File: src/rtl/mcm_pkg.sv
// mcm_pkg: shared constants and helpers for the two-constant multiplier
// consumer path (y[n] = 974*x[n] + 25*x[n-1]).
//   C0, C1        : the two multiplier constants of the upstream block
//   X_W           : width of the raw sample x feeding the upstream block
//   *_DEF         : default widths of the product inputs and of the output
//   min_out_w()   : smallest signed width that holds the worst-case y
package mcm_pkg;

  localparam int C0 = 974;
  localparam int C1 = 25;
  localparam int X_W = 8;

  localparam int P0_W_DEF  = 18;
  localparam int P1_W_DEF  = 13;
  localparam int OUT_W_DEF = 19;

  // Worst case is every tap seeing the same extreme x, so the output
  // range is x_extreme * (c0 + c1). Constants are assumed non-negative.
  function automatic int min_out_w(input int xw, input int c0, input int c1);
    longint lo;
    longint hi;
    int     w;
    lo = -(longint'(1) <<< (xw - 1)) * longint'(c0 + c1);
    hi = ((longint'(1) <<< (xw - 1)) - 1) * longint'(c0 + c1);
    w  = 1;
    while ((w < 63) &&
           ((lo < -(longint'(1) <<< (w - 1))) ||
            (hi > ((longint'(1) <<< (w - 1)) - 1))))
      w = w + 1;
    return w;
  endfunction

endpackage

File: src/rtl/mcm_fir2_accum_valid_delay.sv
// valid_delay: DEPTH-stage shift register for a 1-bit valid flag.
//   clk   : clock, rising edge
//   rst   : synchronous active-high reset, clears all stages
//   flush : synchronous flush, clears all stages (including the bit
//           being shifted in this cycle)
//   d     : flag entering the pipe
//   q     : flag leaving the pipe, DEPTH cycles after d
module valid_delay #(
  parameter int DEPTH = 1
) (
  input  logic clk,
  input  logic rst,
  input  logic flush,
  input  logic d,
  output logic q
);

  logic [DEPTH-1:0] sr;

  // Stage-by-stage shift keeps DEPTH == 1 legal without special slicing.
  always_ff @(posedge clk) begin
    if (rst || flush) begin
      sr <= '0;
    end else begin
      sr[0] <= d;
      for (int i = 1; i < DEPTH; i++) sr[i] <= sr[i-1];
    end
  end

  assign q = sr[DEPTH-1];

endmodule

File: src/rtl/mcm_fir2_accum.sv
// mcm_fir2_accum: 2-tap transposed FIR y[n] = 974*x[n] + 25*x[n-1] built
// from the registered products of the upstream constant multiplier block,
// with the sample stream cut into frames of FRAME_LEN samples. Filter state
// is cleared at every frame boundary, so each frame starts with 974*x only.
//   clk, rst   : clock and synchronous active-high reset
//   in_valid   : x is presented to the upstream multiplier this cycle
//   clear      : synchronous flush of in-flight samples, state and counter
//   X_974      : signed 974*x, arriving MULT_LAT cycles after in_valid
//   X_25       : signed 25*x, same timing as X_974
//   y          : registered signed filter output
//   y_valid    : one-cycle pulse per output sample
//   y_last     : qualifies y_valid, marks the final sample of a frame
//   frame_cnt  : samples consumed in the current frame
//
// Handshake: valid-only streaming, there is no ready. A sample enters when
// in_valid is high and leaves exactly MULT_LAT+1 cycles later as a one-cycle
// y_valid pulse; y_last is meaningful only while y_valid is high. Full-rate
// input gives full-rate output.
module mcm_fir2_accum
  import mcm_pkg::*;
#(
  parameter int MULT_LAT  = 1,
  parameter int P0_W      = P0_W_DEF,
  parameter int P1_W      = P1_W_DEF,
  parameter int OUT_W     = OUT_W_DEF,
  parameter int FRAME_LEN = 16
) (
  input  logic             clk,
  input  logic             rst,
  input  logic             in_valid,
  input  logic             clear,
  input  logic [P0_W-1:0]  X_974,
  input  logic [P1_W-1:0]  X_25,
  output logic [OUT_W-1:0] y,
  output logic             y_valid,
  output logic             y_last,
  output logic [15:0]      frame_cnt
);

  // Elaboration-time parameter checks. The adder can grow one bit past its
  // widest operand, so OUT_W must also exceed P0_W, not only the range
  // reachable from 8-bit x.
  if (OUT_W < min_out_w(X_W, C0, C1)) begin : g_bad_out_range
    $error("mcm_fir2_accum: OUT_W too small for worst-case output");
  end
  if (OUT_W < P0_W + 1 || OUT_W < P1_W + 1) begin : g_bad_out_growth
    $error("mcm_fir2_accum: OUT_W must exceed both product widths");
  end
  if (MULT_LAT < 1 || MULT_LAT > 4) begin : g_bad_lat
    $error("mcm_fir2_accum: MULT_LAT out of range 1..4");
  end
  if (FRAME_LEN < 2 || FRAME_LEN > 65535) begin : g_bad_len
    $error("mcm_fir2_accum: FRAME_LEN out of range 2..65535");
  end

  localparam logic [15:0] LAST_IDX = 16'(FRAME_LEN - 1);

  // pv is high exactly when X_974/X_25 carry products of a valid x.
  logic pv;

  valid_delay #(
    .DEPTH (MULT_LAT)
  ) u_valid_delay (
    .clk   (clk),
    .rst   (rst),
    .flush (clear),
    .d     (in_valid),
    .q     (pv)
  );

  logic signed [P0_W-1:0]  p0;
  logic signed [P1_W-1:0]  p1;
  logic signed [P1_W-1:0]  z;
  logic signed [OUT_W-1:0] sum;
  logic                    at_last;

  assign p0 = X_974;
  assign p1 = X_25;

  // Size casts of signed operands sign-extend before the add.
  assign sum     = OUT_W'(p0) + OUT_W'(z);
  assign at_last = (frame_cnt == LAST_IDX);

  always_ff @(posedge clk) begin
    if (rst || clear) begin
      y         <= '0;
      y_valid   <= 1'b0;
      y_last    <= 1'b0;
      frame_cnt <= '0;
      z         <= '0;
    end else if (pv) begin
      y       <= sum;
      y_valid <= 1'b1;
      if (at_last) begin
        // Frame boundary: the next frame must not see this sample.
        z         <= '0;
        frame_cnt <= '0;
        y_last    <= 1'b1;
      end else begin
        z         <= p1;
        frame_cnt <= frame_cnt + 16'd1;
        y_last    <= 1'b0;
      end
    end else begin
      // Idle cycle: state and y hold so input gaps are harmless.
      y_valid <= 1'b0;
      y_last  <= 1'b0;
    end
  end

endmodule

File: config.mk
export PLATFORM = ihp-sg13g2
export DESIGN_NAME = mcm_fir2_accum
export DESIGN_NICKNAME = d
export VERILOG_FILES = /design/src/rtl/mcm_pkg.sv /design/src/rtl/mcm_fir2_accum_valid_delay.sv /design/src/rtl/mcm_fir2_accum.sv
export SDC_FILE = /design/constraint.sdc
export NUM_CORES = 1
export LEC_CHECK = 0
export BUFFER_PORTS_ARGS = -buffer_cell sg13g2_buf_2
export CAP_MARGIN = 25
export CORE_ASPECT_RATIO = 1.2
export CORE_MARGIN = 22
export CORE_UTILIZATION = 35
export CTS_CLUSTER_SIZE = 6
export DETAILED_ROUTE_END_ITERATION = 6
export MAX_ROUTING_LAYER = Metal4
export PLACE_DENSITY = 0.55
export SLEW_MARGIN = 20
export SYNTH_ARGS = -nofsm -noshare
export SYNTH_HDL_FRONTEND = slang
export SYNTH_SLANG_ARGS = --single-unit
export TNS_END_PERCENT = 5
File: constraint.sdc
create_clock -name clk -period 2.19 [get_ports clk]
set_clock_uncertainty 0.1 [all_clocks]
set_input_delay 0.3285 -clock clk [delete_from_list [all_inputs] [get_ports clk]]
set_output_delay 0.3285 -clock clk [all_outputs]
set_load 0.005 [all_outputs]
Word-level counts from Yosys, hierarchy flattened --
Index checks and enable logic that the tools add are counted.
Word-level totals: bits in registers 51, latch bits 0, memory bits (writable) 0, memory bits (read-only) 0, bits of input ports 35, output and inout bits 37, logic and storage cells 16, memories 0
Cells by class: $add $sub $neg 2, multipliers 0, divide/modulo/power cells 0, magnitude comparators 0, equal/unequal tests 1, shifts and indexed selects 0, muxes and demuxes 4, bitwise logic cells 1, reductions and logical operators 2
Operators with widths (number):
- $add A18 B13 Y19 | 1
- $add A16 B1 Y16 const B | 1
- $eq A16 B4 Y1 const B | 1
- $mux W16 | 1
- $mux W13 | 1
- $mux W1 | 2
- $reduce_or A2 Y1 | 1
- $logic_or A1 B1 Y1 | 1
- $not A1 Y1 | 1

Longest topological paths before layout --
Gate-level depths: netlist (run 1).
depth in word-level cells 2, gate-level depth with buffers 11, depth with buffers taken out 10

By module --
From an unflattened synthesis (run 1), not the netlist that was laid out.
Second synthesis, totals: cells, all modules 339, area total of the unflattened synthesis 5363.3 um2
By module, submodules not included:
- mcm_fir2_accum | instances 1, cells an instance 335, area an instance 5283.5 um2, sequential area each 2449.4 um2
- valid_delay | instances 1, cells an instance 4, area an instance 79.8 um2, sequential area each 49.0 um2

Least setup slack after synthesis (run 1) --
Ideal clock, no wire load.
kind input -> register, start point input port X_974[2], end point register y[13], setup time 0.121 ns, arrival 1.691 ns, required time 1.969 ns, slack 0.278 ns, stages on the path 10, buffers on the path 0, path through or2_1 a221oi_1 a21oi_1 nor4_2 a21oi_2 nor4_1 nor3_2 mux2_1 mux2_1 a21oi_2
On the way: word-level cells in the longest chain between the ends 1
Ends and longest elaborated chain:
- start, declared | RTL line mcm_fir2_accum.sv:32 | input logic [P0_W-1:0] X_974,
- $add A18 B13 Y19 | RTL line mcm_fir2_accum.sv:81 | assign sum = OUT_W'(p0) + OUT_W'(z);
- end signal, assigned | RTL line mcm_fir2_accum.sv:92 | y <= sum;
- end, declared | RTL line mcm_fir2_accum.sv:34 | output logic [OUT_W-1:0] y,
Every way passes these cells. A chain may end at the register's enable or synchronous reset.

Final worst setup path (run 1) --
start point register z[2], end point register y[13]
On the way: word-level cells in the longest chain between the ends 1
Ends and longest elaborated chain:
- start, declared | RTL line mcm_fir2_accum.sv:73 | logic signed [P1_W-1:0] z;
- start signal, assigned | RTL line mcm_fir2_accum.sv:100 | z <= p1;
- $add A18 B13 Y19 | RTL line mcm_fir2_accum.sv:81
Every way passes these cells.

==> results of run 1 <==
## Yosys cell counts (all sizes together), types with 2 or more instances
library cell	instances	area, sq um
nand2b	7	63.5
nand2	20	145
xnor2	29	421
inv	9	49.0
a21o	5	63.5
and2	22	200
dfrbpq	51	2500
or3	2	27.2
nand3	13	118
o21ai	16	145
nor4	7	98.0
nor3	8	79.8
buf	13	158
nor2b	5	45.4
mux2	4	76.2
xor2	14	203
and4	2	30.8
a21oi	31	292
or2	5	52.6
nor2	66	483
nand4	5	54.4
## cell type report
| class | count | share of cell area |
|---|---|---|
| clock buffer | 9 | 0.0201 |
| clock inverter | 5 | 0.00419 |
| inverter | 9 | 0.00754 |
| multi-input combinational | 264 | 0.406 |
| sequential | 51 | 0.385 |
| tie | 51 | 0.0570 |
| timing repair buffer | 90 | 0.121 |
## per-layer routing
metal	share of wire	wire (um)
Metal2	0.58	6280
Metal3	0.41	4490
Metal4	0.0076	82
Metal5	0	0
## how the worst max path moves through the flow
stage                              end  slack (ns)         startpoint
finish              y[13]$_SDFFE_PP0P_        0.16  z[2]$_SDFFE_PP0P_
detailed placement  y[13]$_SDFFE_PP0P_       -0.01           X_974[2]
global route        y[18]$_SDFFE_PP0P_        0.03  z[2]$_SDFFE_PP0P_
CTS                 y[13]$_SDFFE_PP0P_        0.14  z[2]$_SDFFE_PP0P_
global placement    y[13]$_SDFFE_PP0P_        0.03           X_974[2]
floorplan           y[13]$_SDFFE_PP0P_        0.28           X_974[2]
## critical path: stages (launching register included)
cell and delay, ns:
dfrbpq_1 0.22, or2_1 0.14, a221oi_1 0.20, a21oi_1 0.13, nor4_2 0.26, a21oi_2 0.09
nor4_1 0.21, nor3_2 0.17, mux2_1 0.17, mux2_1 0.17, a21oi_2 0.06
## registers in the layout, indices dropped and copies added (netlist names)
signal,flops
y_valid,1
z,13
frame_cnt,16
u_valid_delay.q,1
y,19
y_last,1
## report_power, final
part / switching [mW] / internal [mW]
registers: 0.00502 / 1.27
clock network: 0.217 / 0.159
logic: 0.0681 / 0.0506
total: 0.290 / 1.48
## kinds of logic (layout without fill, tap and decap cells)
family | after synthesis | in the layout | share of synthesized area
other | 1 | 51 | 0.00136
and+or+nand+nor | 163 | 163 | 0.264
AOI/OAI and AO/OA | 54 | 54 | 0.0984
muxes | 4 | 4 | 0.0142
buffers and inverters | 22 | 113 | 0.0387
DFF | 51 | 51 | 0.467
xor gates and xnor gates | 43 | 43 | 0.117
## through the flow
stage	TNS, ns	hold WS [ns]	setup slack, ns
global route	0	0.113	0.0267
CTS	0	0.127	0.142
detailed placement	-0.0151	0.199	-0.0121
global placement	0	0.195	0.0282
finish	0	0.142	0.164
floorplan	0	0.179	0.278
==> results.sh, run 1 <==
export IMPL_cts_path_max_buffers=2
export IMPL_fill_cells=953
export IMPL_synth_flop_cell="dfrbpq_1"
export IMPL_drv_fanout=0
export IMPL_use_metal2=0.147
export IMPL_rows=35
export IMPL_final_cells=479
export IMPL_place_inst=465
export IMPL_cts_inserted_buffers=9
export IMPL_required_ns=2.21
export IMPL_num_tap_cells=0
export IMPL_wirelength_um=10800
export IMPL_slew_headroom=0.868
export IMPL_path_clk_slew_ns=0.06
export IMPL_final_cell_mix="buf_2 (72), nor2_1 (65), dfrbpq_1 (51), tiehi (51)"
export IMPL_grt_setup_unrepaired="false"
export IMPL_ys_warn_count=1
export IMPL_gp_congestion=0.626
export IMPL_root_buffer="buf_4"
export IMPL_diodes=0
export IMPL_max_freq_ghz=0.494
export IMPL_top_usage_layer="Metal2"
export IMPL_min_path_cells=2
export IMPL_multi_input_area_sq_um=2640
export IMPL_drt_first_pass_iters=4
export IMPL_h_tree_depth=3
export IMPL_area_delta_synth_final_pct=21.4
export IMPL_ctsResizeCount=0
export IMPL_die_h_um=179
export IMPL_cts_tree="done"
export IMPL_r2r_slack_ns=0.16
export IMPL_synth_seq_area_share=0.467
export IMPL_antenna_found_initial=0
export IMPL_seq_area_sq_um=2500
export IMPL_dr_total_vias=2447
export IMPL_clkSinkCount=51
export IMPL_hold_path_class="in -> reg"
export IMPL_grt_util_all_layers=0.0760
export IMPL_vdd_drop_max_mv=2.47
export IMPL_tightest_slew_ns=0.330
export IMPL_drive_above_1_share=0.198
export IMPL_layout_commonest_cell="buf_2"
export IMPL_arrival_ns=2.05
export IMPL_r2r_end="y[13]$_SDFFE_PP0P_"
export IMPL_status="finished, final reports clean"
export IMPL_drtIter0Drc=47
export IMPL_routedWlPerCell_um=22.6
export IMPL_design_area_sq_um=6500
export IMPL_syn_inst=338
export IMPL_metal4_usage=0
export IMPL_worstPathMaxFanout=8
export IMPL_finalCoreUtilization=0.437
export IMPL_synth_area_sq_um=5350
export IMPL_start_util=0.360
export IMPL_die_w_um=157
export IMPL_grt_use_metal3=0.0797
export IMPL_placed_area_sq_um=6340
export IMPL_reg2reg_from="z[2]$_SDFFE_PP0P_"
export IMPL_clock_latency_ns=0.24
export IMPL_routed_via_density=5.11
export IMPL_p_per_area_nw_per_um2=272
export IMPL_grt_max_degree=9
export IMPL_place_hpwl_um=8730
export IMPL_setup_viol=0
export IMPL_holdBufCountCts=0
export IMPL_grt_pass1_vias=2610
export IMPL_drv_slew=0
export IMPL_finalHoldViolations=0
export IMPL_avgSynthCellArea_sq_um=15.8
export IMPL_nNetsFinal=511
export IMPL_worstSetupPathType="reg -> reg"
export IMPL_start_kind="flop"
export IMPL_synth_seq_cells=51
export IMPL_grt_ovfl_total=0
export IMPL_power_leakage_nw=543
export IMPL_holdCritStartpoint="in_valid"
export IMPL_max_cap_viol_count=0
export IMPL_ys_types=35
export IMPL_ant_nets=0
export IMPL_grt_pass1_wl_um=16900
export IMPL_postCtsSetupBuffers=0
export IMPL_end_kind="flop"
export IMPL_period_needed_ns=2.03
export IMPL_reg2reg_depth=10
export IMPL_num_io_pins=72
export IMPL_die_area_sq_um=28100
export IMPL_route_detailed_drc=0
export IMPL_numPortBuffers=71
export IMPL_p_total_mw=1.77
export IMPL_holdPathEnd="u_valid_delay.q$_SDFF_PP0_"
export IMPL_timing_final_crit_share=0.925
export IMPL_core_sq_um=14900
Note: power is estimated with default switching activity, not from simulation.
==> run 2: changes to the inputs <==
CORE_UTILIZATION = 30   (was 35)
PLACE_DENSITY = 0.48   (was 0.55)
clock period = 2.3 ns   (was 2.19 ns; I/O delays follow)
==> run 2 against run 1 <==
Against the previous run:
- core utilization down 6.1 points
- power up 5.4%
- combinational power down 5%
- worst setup slack better by 0.097 ns
- cell area up 1.0%
- critical path depth up 1
- wire length up 2.2%
==> results.sh, run 2 (synthesized netlist as in run 1, its figures left out) <==
export IMPL_diodes=0
export IMPL_h_tree_depth=3
export IMPL_p_per_area_nw_per_um2=284
export IMPL_top_usage_layer="Metal2"
export IMPL_required_ns=2.26
export IMPL_grt_use_metal3=0.0769
export IMPL_largest_reg_flops=19
export IMPL_arrival_ns=2.00
export IMPL_metal4_usage=0
export IMPL_finalHoldViolations=0
export IMPL_dr_wl_metal3_um=4740
export IMPL_cts_path_max_buffers=2
export IMPL_cts_inserted_buffers=9
export IMPL_final_cells=477
export IMPL_final_cell_mix="buf_2 (71), nor2_1 (65), dfrbpq_1 (51), tiehi (51)"
export IMPL_grt_max_degree=9
export IMPL_hold_path_class="reg -> reg"
export IMPL_seq_area_sq_um=2500
export IMPL_start_kind="primary input"
export IMPL_status="finished, final reports clean"
export IMPL_tightest_slew_ns=0.366
export IMPL_max_freq_ghz=0.490
export IMPL_nNetsFinal=509
export IMPL_holdBufCountCts=0
export IMPL_crit_chain="buf_2, or2_1, a221oi_1, a21oi_1, nor4_2, a21oi_2, nor4_1, nor3_2, nor4_2, or3_1, nand3_1"
export IMPL_worstSetupPathType="in -> reg"
export IMPL_reg_top3="y: 19 flops, frame_cnt: 16 flops, z: 13 flops"
export IMPL_antenna_found_initial=0
export IMPL_wirelength_um=11100
export IMPL_multi_input_area_sq_um=2640
export IMPL_die_h_um=190
export IMPL_period_needed_ns=2.04
export IMPL_crit_family="simple AND/OR/NAND/NOR gates"
export IMPL_root_buffer="buf_8"
export IMPL_cts_tree="done"
export IMPL_grt_ovfl_total=0
export IMPL_use_metal2=0.130
export IMPL_finalWorstSetupSlack_ns=0.260
export IMPL_crit_path_max_incr_delay_ns=0.24
export IMPL_grt_util_all_layers=0.0697
export IMPL_core_sq_um=17400
export IMPL_place_hpwl_um=8920
export IMPL_setup_tns_ns=0
export IMPL_rows=38
export IMPL_drv_slew=0
export IMPL_end_kind="flop"
export IMPL_start_util=0.307
export IMPL_vdd_drop_max_mv=2.93
export IMPL_drt_first_pass_iters=4
export IMPL_clock_latency_ns=0.18
export IMPL_fill_cells=1163
export IMPL_ctsResizeCount=0
export IMPL_pre_cts_slack_ns=0.0834
export IMPL_layout_commonest_cell="buf_2"
export IMPL_wl_metal4_um=103
export IMPL_path_clk_slew_ns=0.03
export IMPL_slew_headroom=0.854
export IMPL_postCtsSetupBuffers=0
export IMPL_area_delta_synth_final_pct=22.7
export IMPL_path_common_cell="nor4_2"
export IMPL_place_inst=463
export IMPL_drv_fanout=0
export IMPL_numPortBuffers=71
export IMPL_timing_final_crit_share=0.887
export IMPL_drive_above_1_share=0.197
export IMPL_die_w_um=166
export IMPL_max_flop_register="y"
export IMPL_worstPathMaxFanout=8
export IMPL_clkSinkCount=51
export IMPL_grt_pass1_vias=2632
export IMPL_wl_metal2_um=6240
export IMPL_die_area_sq_um=31600
export IMPL_drtIter0Drc=123
export IMPL_dr_total_vias=2482
export IMPL_cp_slowest_cell="a221oi_1"
export IMPL_setup_viol=0
export IMPL_grt_pass1_wl_um=17500
export IMPL_max_cap_viol_count=0
export IMPL_grt_setup_unrepaired="false"
export IMPL_num_tap_cells=0
export IMPL_route_detailed_drc=0
export IMPL_ant_nets=0
export IMPL_power_leakage_nw=698
export IMPL_routedWlPerCell_um=23.2
export IMPL_gp_congestion=0.647
export IMPL_cp_num_buf_inv=1
export IMPL_routed_via_density=5.20
export IMPL_num_io_pins=72
## run 2: cell count changes in the layout (fill, tap and decap cells not counted)
cell / before / now
buf_4: 9 / 0
buf_1: 18 / 17
buf_8: 0 / 9
buf_2: 72 / 71
## run 2: cell type report
| class | count | area share |
|---|---|---|
| multi-input combinational | 264 | 0.402 |
| sequential | 51 | 0.381 |
| timing repair buffer | 88 | 0.117 |
| tie | 51 | 0.0564 |
| clock buffer | 9 | 0.0324 |
| inverter | 9 | 0.00747 |
| clock inverter | 5 | 0.00415 |
## run 2: routing by layer
metal / vias up / part of all wire
Metal1: 1398 / -
Metal2: 1068 / 0.56
Metal3: 16 / 0.43
Metal4: 0 / 0.0093
Metal5: - / 0
## run 2: power breakdown
part / switching [mW] / total, mW / internal, mW
registers: 0.00485 / 1.22 / 1.21
clock network: 0.236 / 0.531 / 0.295
logic: 0.0654 / 0.113 / 0.0474
total: 0.306 / 1.86 / 1.55
## run 2: final timing paths
| kind | startpoint | end | slack (ns) | cells past startpoint |
|---|---|---|---|---|
| max | X_974[2] | y[17]$_SDFFE_PP0P_ | 0.26 | 11 |
| min | y[14]$_SDFFE_PP0P_ | y[14]$_SDFFE_PP0P_ | 0.20 | 2 |
| max reg2reg | z[2]$_SDFFE_PP0P_ | y[17]$_SDFFE_PP0P_ | 0.27 | 10 |
| min reg2reg | y[14]$_SDFFE_PP0P_ | y[14]$_SDFFE_PP0P_ | 0.20 | 2 |
## run 2: stage by stage
stage	hold WS, ns	area (sq um)	power [mW]	util
finish	0.198	6560	1.86	0.376
global route	0.203	6560	1.94	0.376
CTS	0.202	6560	1.89	0.376
detailed placement	0.192	6320	1.34	0.362
global placement	0.193	6320	1.34	0.362
floorplan	0.179	5710	1.30	-
## run 2: tightest hold or removal path, cell delays in order, from the launching register on
cell	delay (ns)
dfrbpq_1	0.18
nand3_1	0.04
o21ai_1	0.04
==> run 3: changes to the inputs <==
ABC_AREA = 0   (was not set)
BUFFER_PORTS_ARGS = -buffer_cell sg13g2_buf_4   (was -buffer_cell sg13g2_buf_2)
==> run 3 against run 2 <==
Against the previous run:
- critical path depth down 1
- power up 0.70%
- combinational power up 13%
- count of clock-buffer cells in the layout unchanged
- sequential share of layout area down 2.2 points
- core utilization up 2.3 points
- sequential power about the same
- cell area up 6.0%
- global-route usage down 0.12 points
- flip-flop and latch count unchanged
- worst setup slack worse by 0.0015 ns
- fmax about the same
- critical path type is now reg -> reg
==> results.sh, run 3 (synthesized netlist as in run 1, its figures left out) <==
export IMPL_status="finished, final reports clean"
export IMPL_power_share_clock=0.282
export IMPL_crit_chain="or2_1, a221oi_1, a21oi_1, nor4_2, a21oi_2, nor4_1, nor3_2, nor4_2, or3_1, nand3_1"
export IMPL_period_needed_ns=2.04
export IMPL_swShare=0.162
export IMPL_routed_via_density=5.15
export IMPL_p_per_area_nw_per_um2=269
export IMPL_grt_ovfl_total=0
export IMPL_setup_tns_ns=0
export IMPL_worstSetupPathType="reg -> reg"
export IMPL_drive_above_1_share=0.197
export IMPL_setup_viol=0
export IMPL_antenna_found_initial=0
export IMPL_timing_final_crit_share=0.887
export IMPL_diodes=0
export IMPL_slew_headroom=0.852
export IMPL_vdd_drop_max_mv=6.30
export IMPL_finalHoldViolations=0
export IMPL_core_sq_um=17400
export IMPL_arrival_ns=2.00
export IMPL_route_detailed_drc=0
export IMPL_start_kind="flop"
export IMPL_grt_setup_unrepaired="false"
export IMPL_dr_total_vias=2462
export IMPL_max_flop_register="y"
export IMPL_grt_pass1_vias=2688
export IMPL_largest_reg_flops=19
export IMPL_p_sw_mw=0.304
export IMPL_reg2reg_from="z[2]$_SDFFE_PP0P_"
export IMPL_p_seq_frac=0.650
export IMPL_reg_top3="y: 19 flops, frame_cnt: 16 flops, z: 13 flops"
export IMPL_grt_pass1_wl_um=17500
export IMPL_num_tap_cells=0
export IMPL_cts_tree="done"
export IMPL_required_ns=2.26
export IMPL_cts_inserted_buffers=9
export IMPL_grt_max_degree=9
export IMPL_worstPathMaxFanout=8
export IMPL_h_tree_depth=3
export IMPL_gp_congestion=0.634
export IMPL_path_clk_slew_ns=0.03
export IMPL_area_delta_synth_final_pct=30.0
export IMPL_tightest_slew_ns=0.372
export IMPL_grt_util_all_layers=0.0685
export IMPL_final_cell_mix="buf_4 (71), nor2_1 (65), dfrbpq_1 (51), tiehi (51)"
export IMPL_placed_area_sq_um=6720
export IMPL_die_area_sq_um=31600
export IMPL_drt_first_pass_iters=4
export IMPL_cp_slowest_cell="a221oi_1"
export IMPL_crit_start="z[2]$_SDFFE_PP0P_"
export IMPL_holdCritStartpoint="y[14]$_SDFFE_PP0P_"
export IMPL_drv_slew=0
export IMPL_ant_nets=0
export IMPL_ctsResizeCount=0
export IMPL_hold_path_class="reg -> reg"
export IMPL_wirelength_um=11100
export IMPL_layout_commonest_cell="buf_4"
export IMPL_start_util=0.307
export IMPL_p_int_mw=1.57
export IMPL_routedWlPerCell_um=23.1
export IMPL_power_leakage_nw=684
export IMPL_drtIter0Drc=74
export IMPL_crit_path_max_incr_delay_ns=0.24
export IMPL_p_comb_frac=0.068
export IMPL_die_h_um=190
export IMPL_end_kind="flop"
export IMPL_die_w_um=166
export IMPL_rows=38
export IMPL_max_freq_ghz=0.490
export IMPL_design_area_sq_um=6950
export IMPL_num_io_pins=72
export IMPL_numPortBuffers=71
export IMPL_root_buffer="buf_8"
export IMPL_clock_latency_ns=0.18
export IMPL_clkSinkCount=51
export IMPL_cts_path_max_buffers=2
export IMPL_postCtsSetupBuffers=0
export IMPL_holdBufCountCts=0
export IMPL_drv_fanout=0
export IMPL_nNetsFinal=510
export IMPL_max_cap_viol_count=0
export IMPL_path_common_cell="nor4_2"
export IMPL_place_hpwl_um=9010
==> run 3: cell type report <==
| class | count | area, sq um |
|---|---|---|
| clock inverter | 5 | 27.2 |
| fill | 1130 | 10500 |
| inverter | 9 | 49.0 |
| tie | 51 | 370 |
| clock buffer | 9 | 212 |
| sequential | 51 | 2500 |
| multi-input combinational | 264 | 2640 |
| timing repair buffer | 89 | 1160 |
==> run 3: final timing paths <==
check | end | slack (ns) | cells after the start
max | y[17]$_SDFFE_PP0P_ | 0.26 | 10
min | y[14]$_SDFFE_PP0P_ | 0.20 | 2
max reg2reg | y[17]$_SDFFE_PP0P_ | 0.26 | 10
min reg2reg | y[14]$_SDFFE_PP0P_ | 0.20 | 2
==> run 3: power groups by stage <==
stage               Clock (mW)  Sequential (mW)  Combinational, mW
floorplan                    0             1.23             0.0680
finish                   0.529             1.22              0.128
global route             0.584             1.22              0.144
global placement             0             1.23              0.129
CTS                      0.549             1.22              0.129
detailed placement           0             1.23              0.129
==> run 3: layer usage <==
metal / wire length (um) / vias up / global-route usage
Metal5: 0 / - / -
Metal4: 81 / 0 / 0
Metal3: 4670 / 24 / 0.0744
Metal2: 6300 / 1042 / 0.129
Metal1: - / 1396 / -
==> run 3: stage by stage <==
| stage | setup slack (ns) | cells | power [mW] | hold WS [ns] | utilization |
|---|---|---|---|---|---|
| global route | 0.0907 | 478 | 1.94 | 0.202 | 0.399 |
| CTS | 0.243 | 478 | 1.89 | 0.205 | 0.399 |
| detailed placement | 0.0836 | 464 | 1.36 | 0.203 | 0.385 |
| finish | 0.259 | 478 | 1.87 | 0.204 | 0.399 |
| floorplan | 0.372 | 388 | 1.30 | 0.179 | - |
| global placement | 0.160 | 464 | 1.36 | 0.198 | 0.385 |
==> run 3: critical path: cells and delay by family, from the launching register on <==
family,cells,cell delay (ns)
AO/OA/AOI/OAI,3,0.47
flip-flops,1,0.21
AND/OR/NAND/NOR,7,1.12
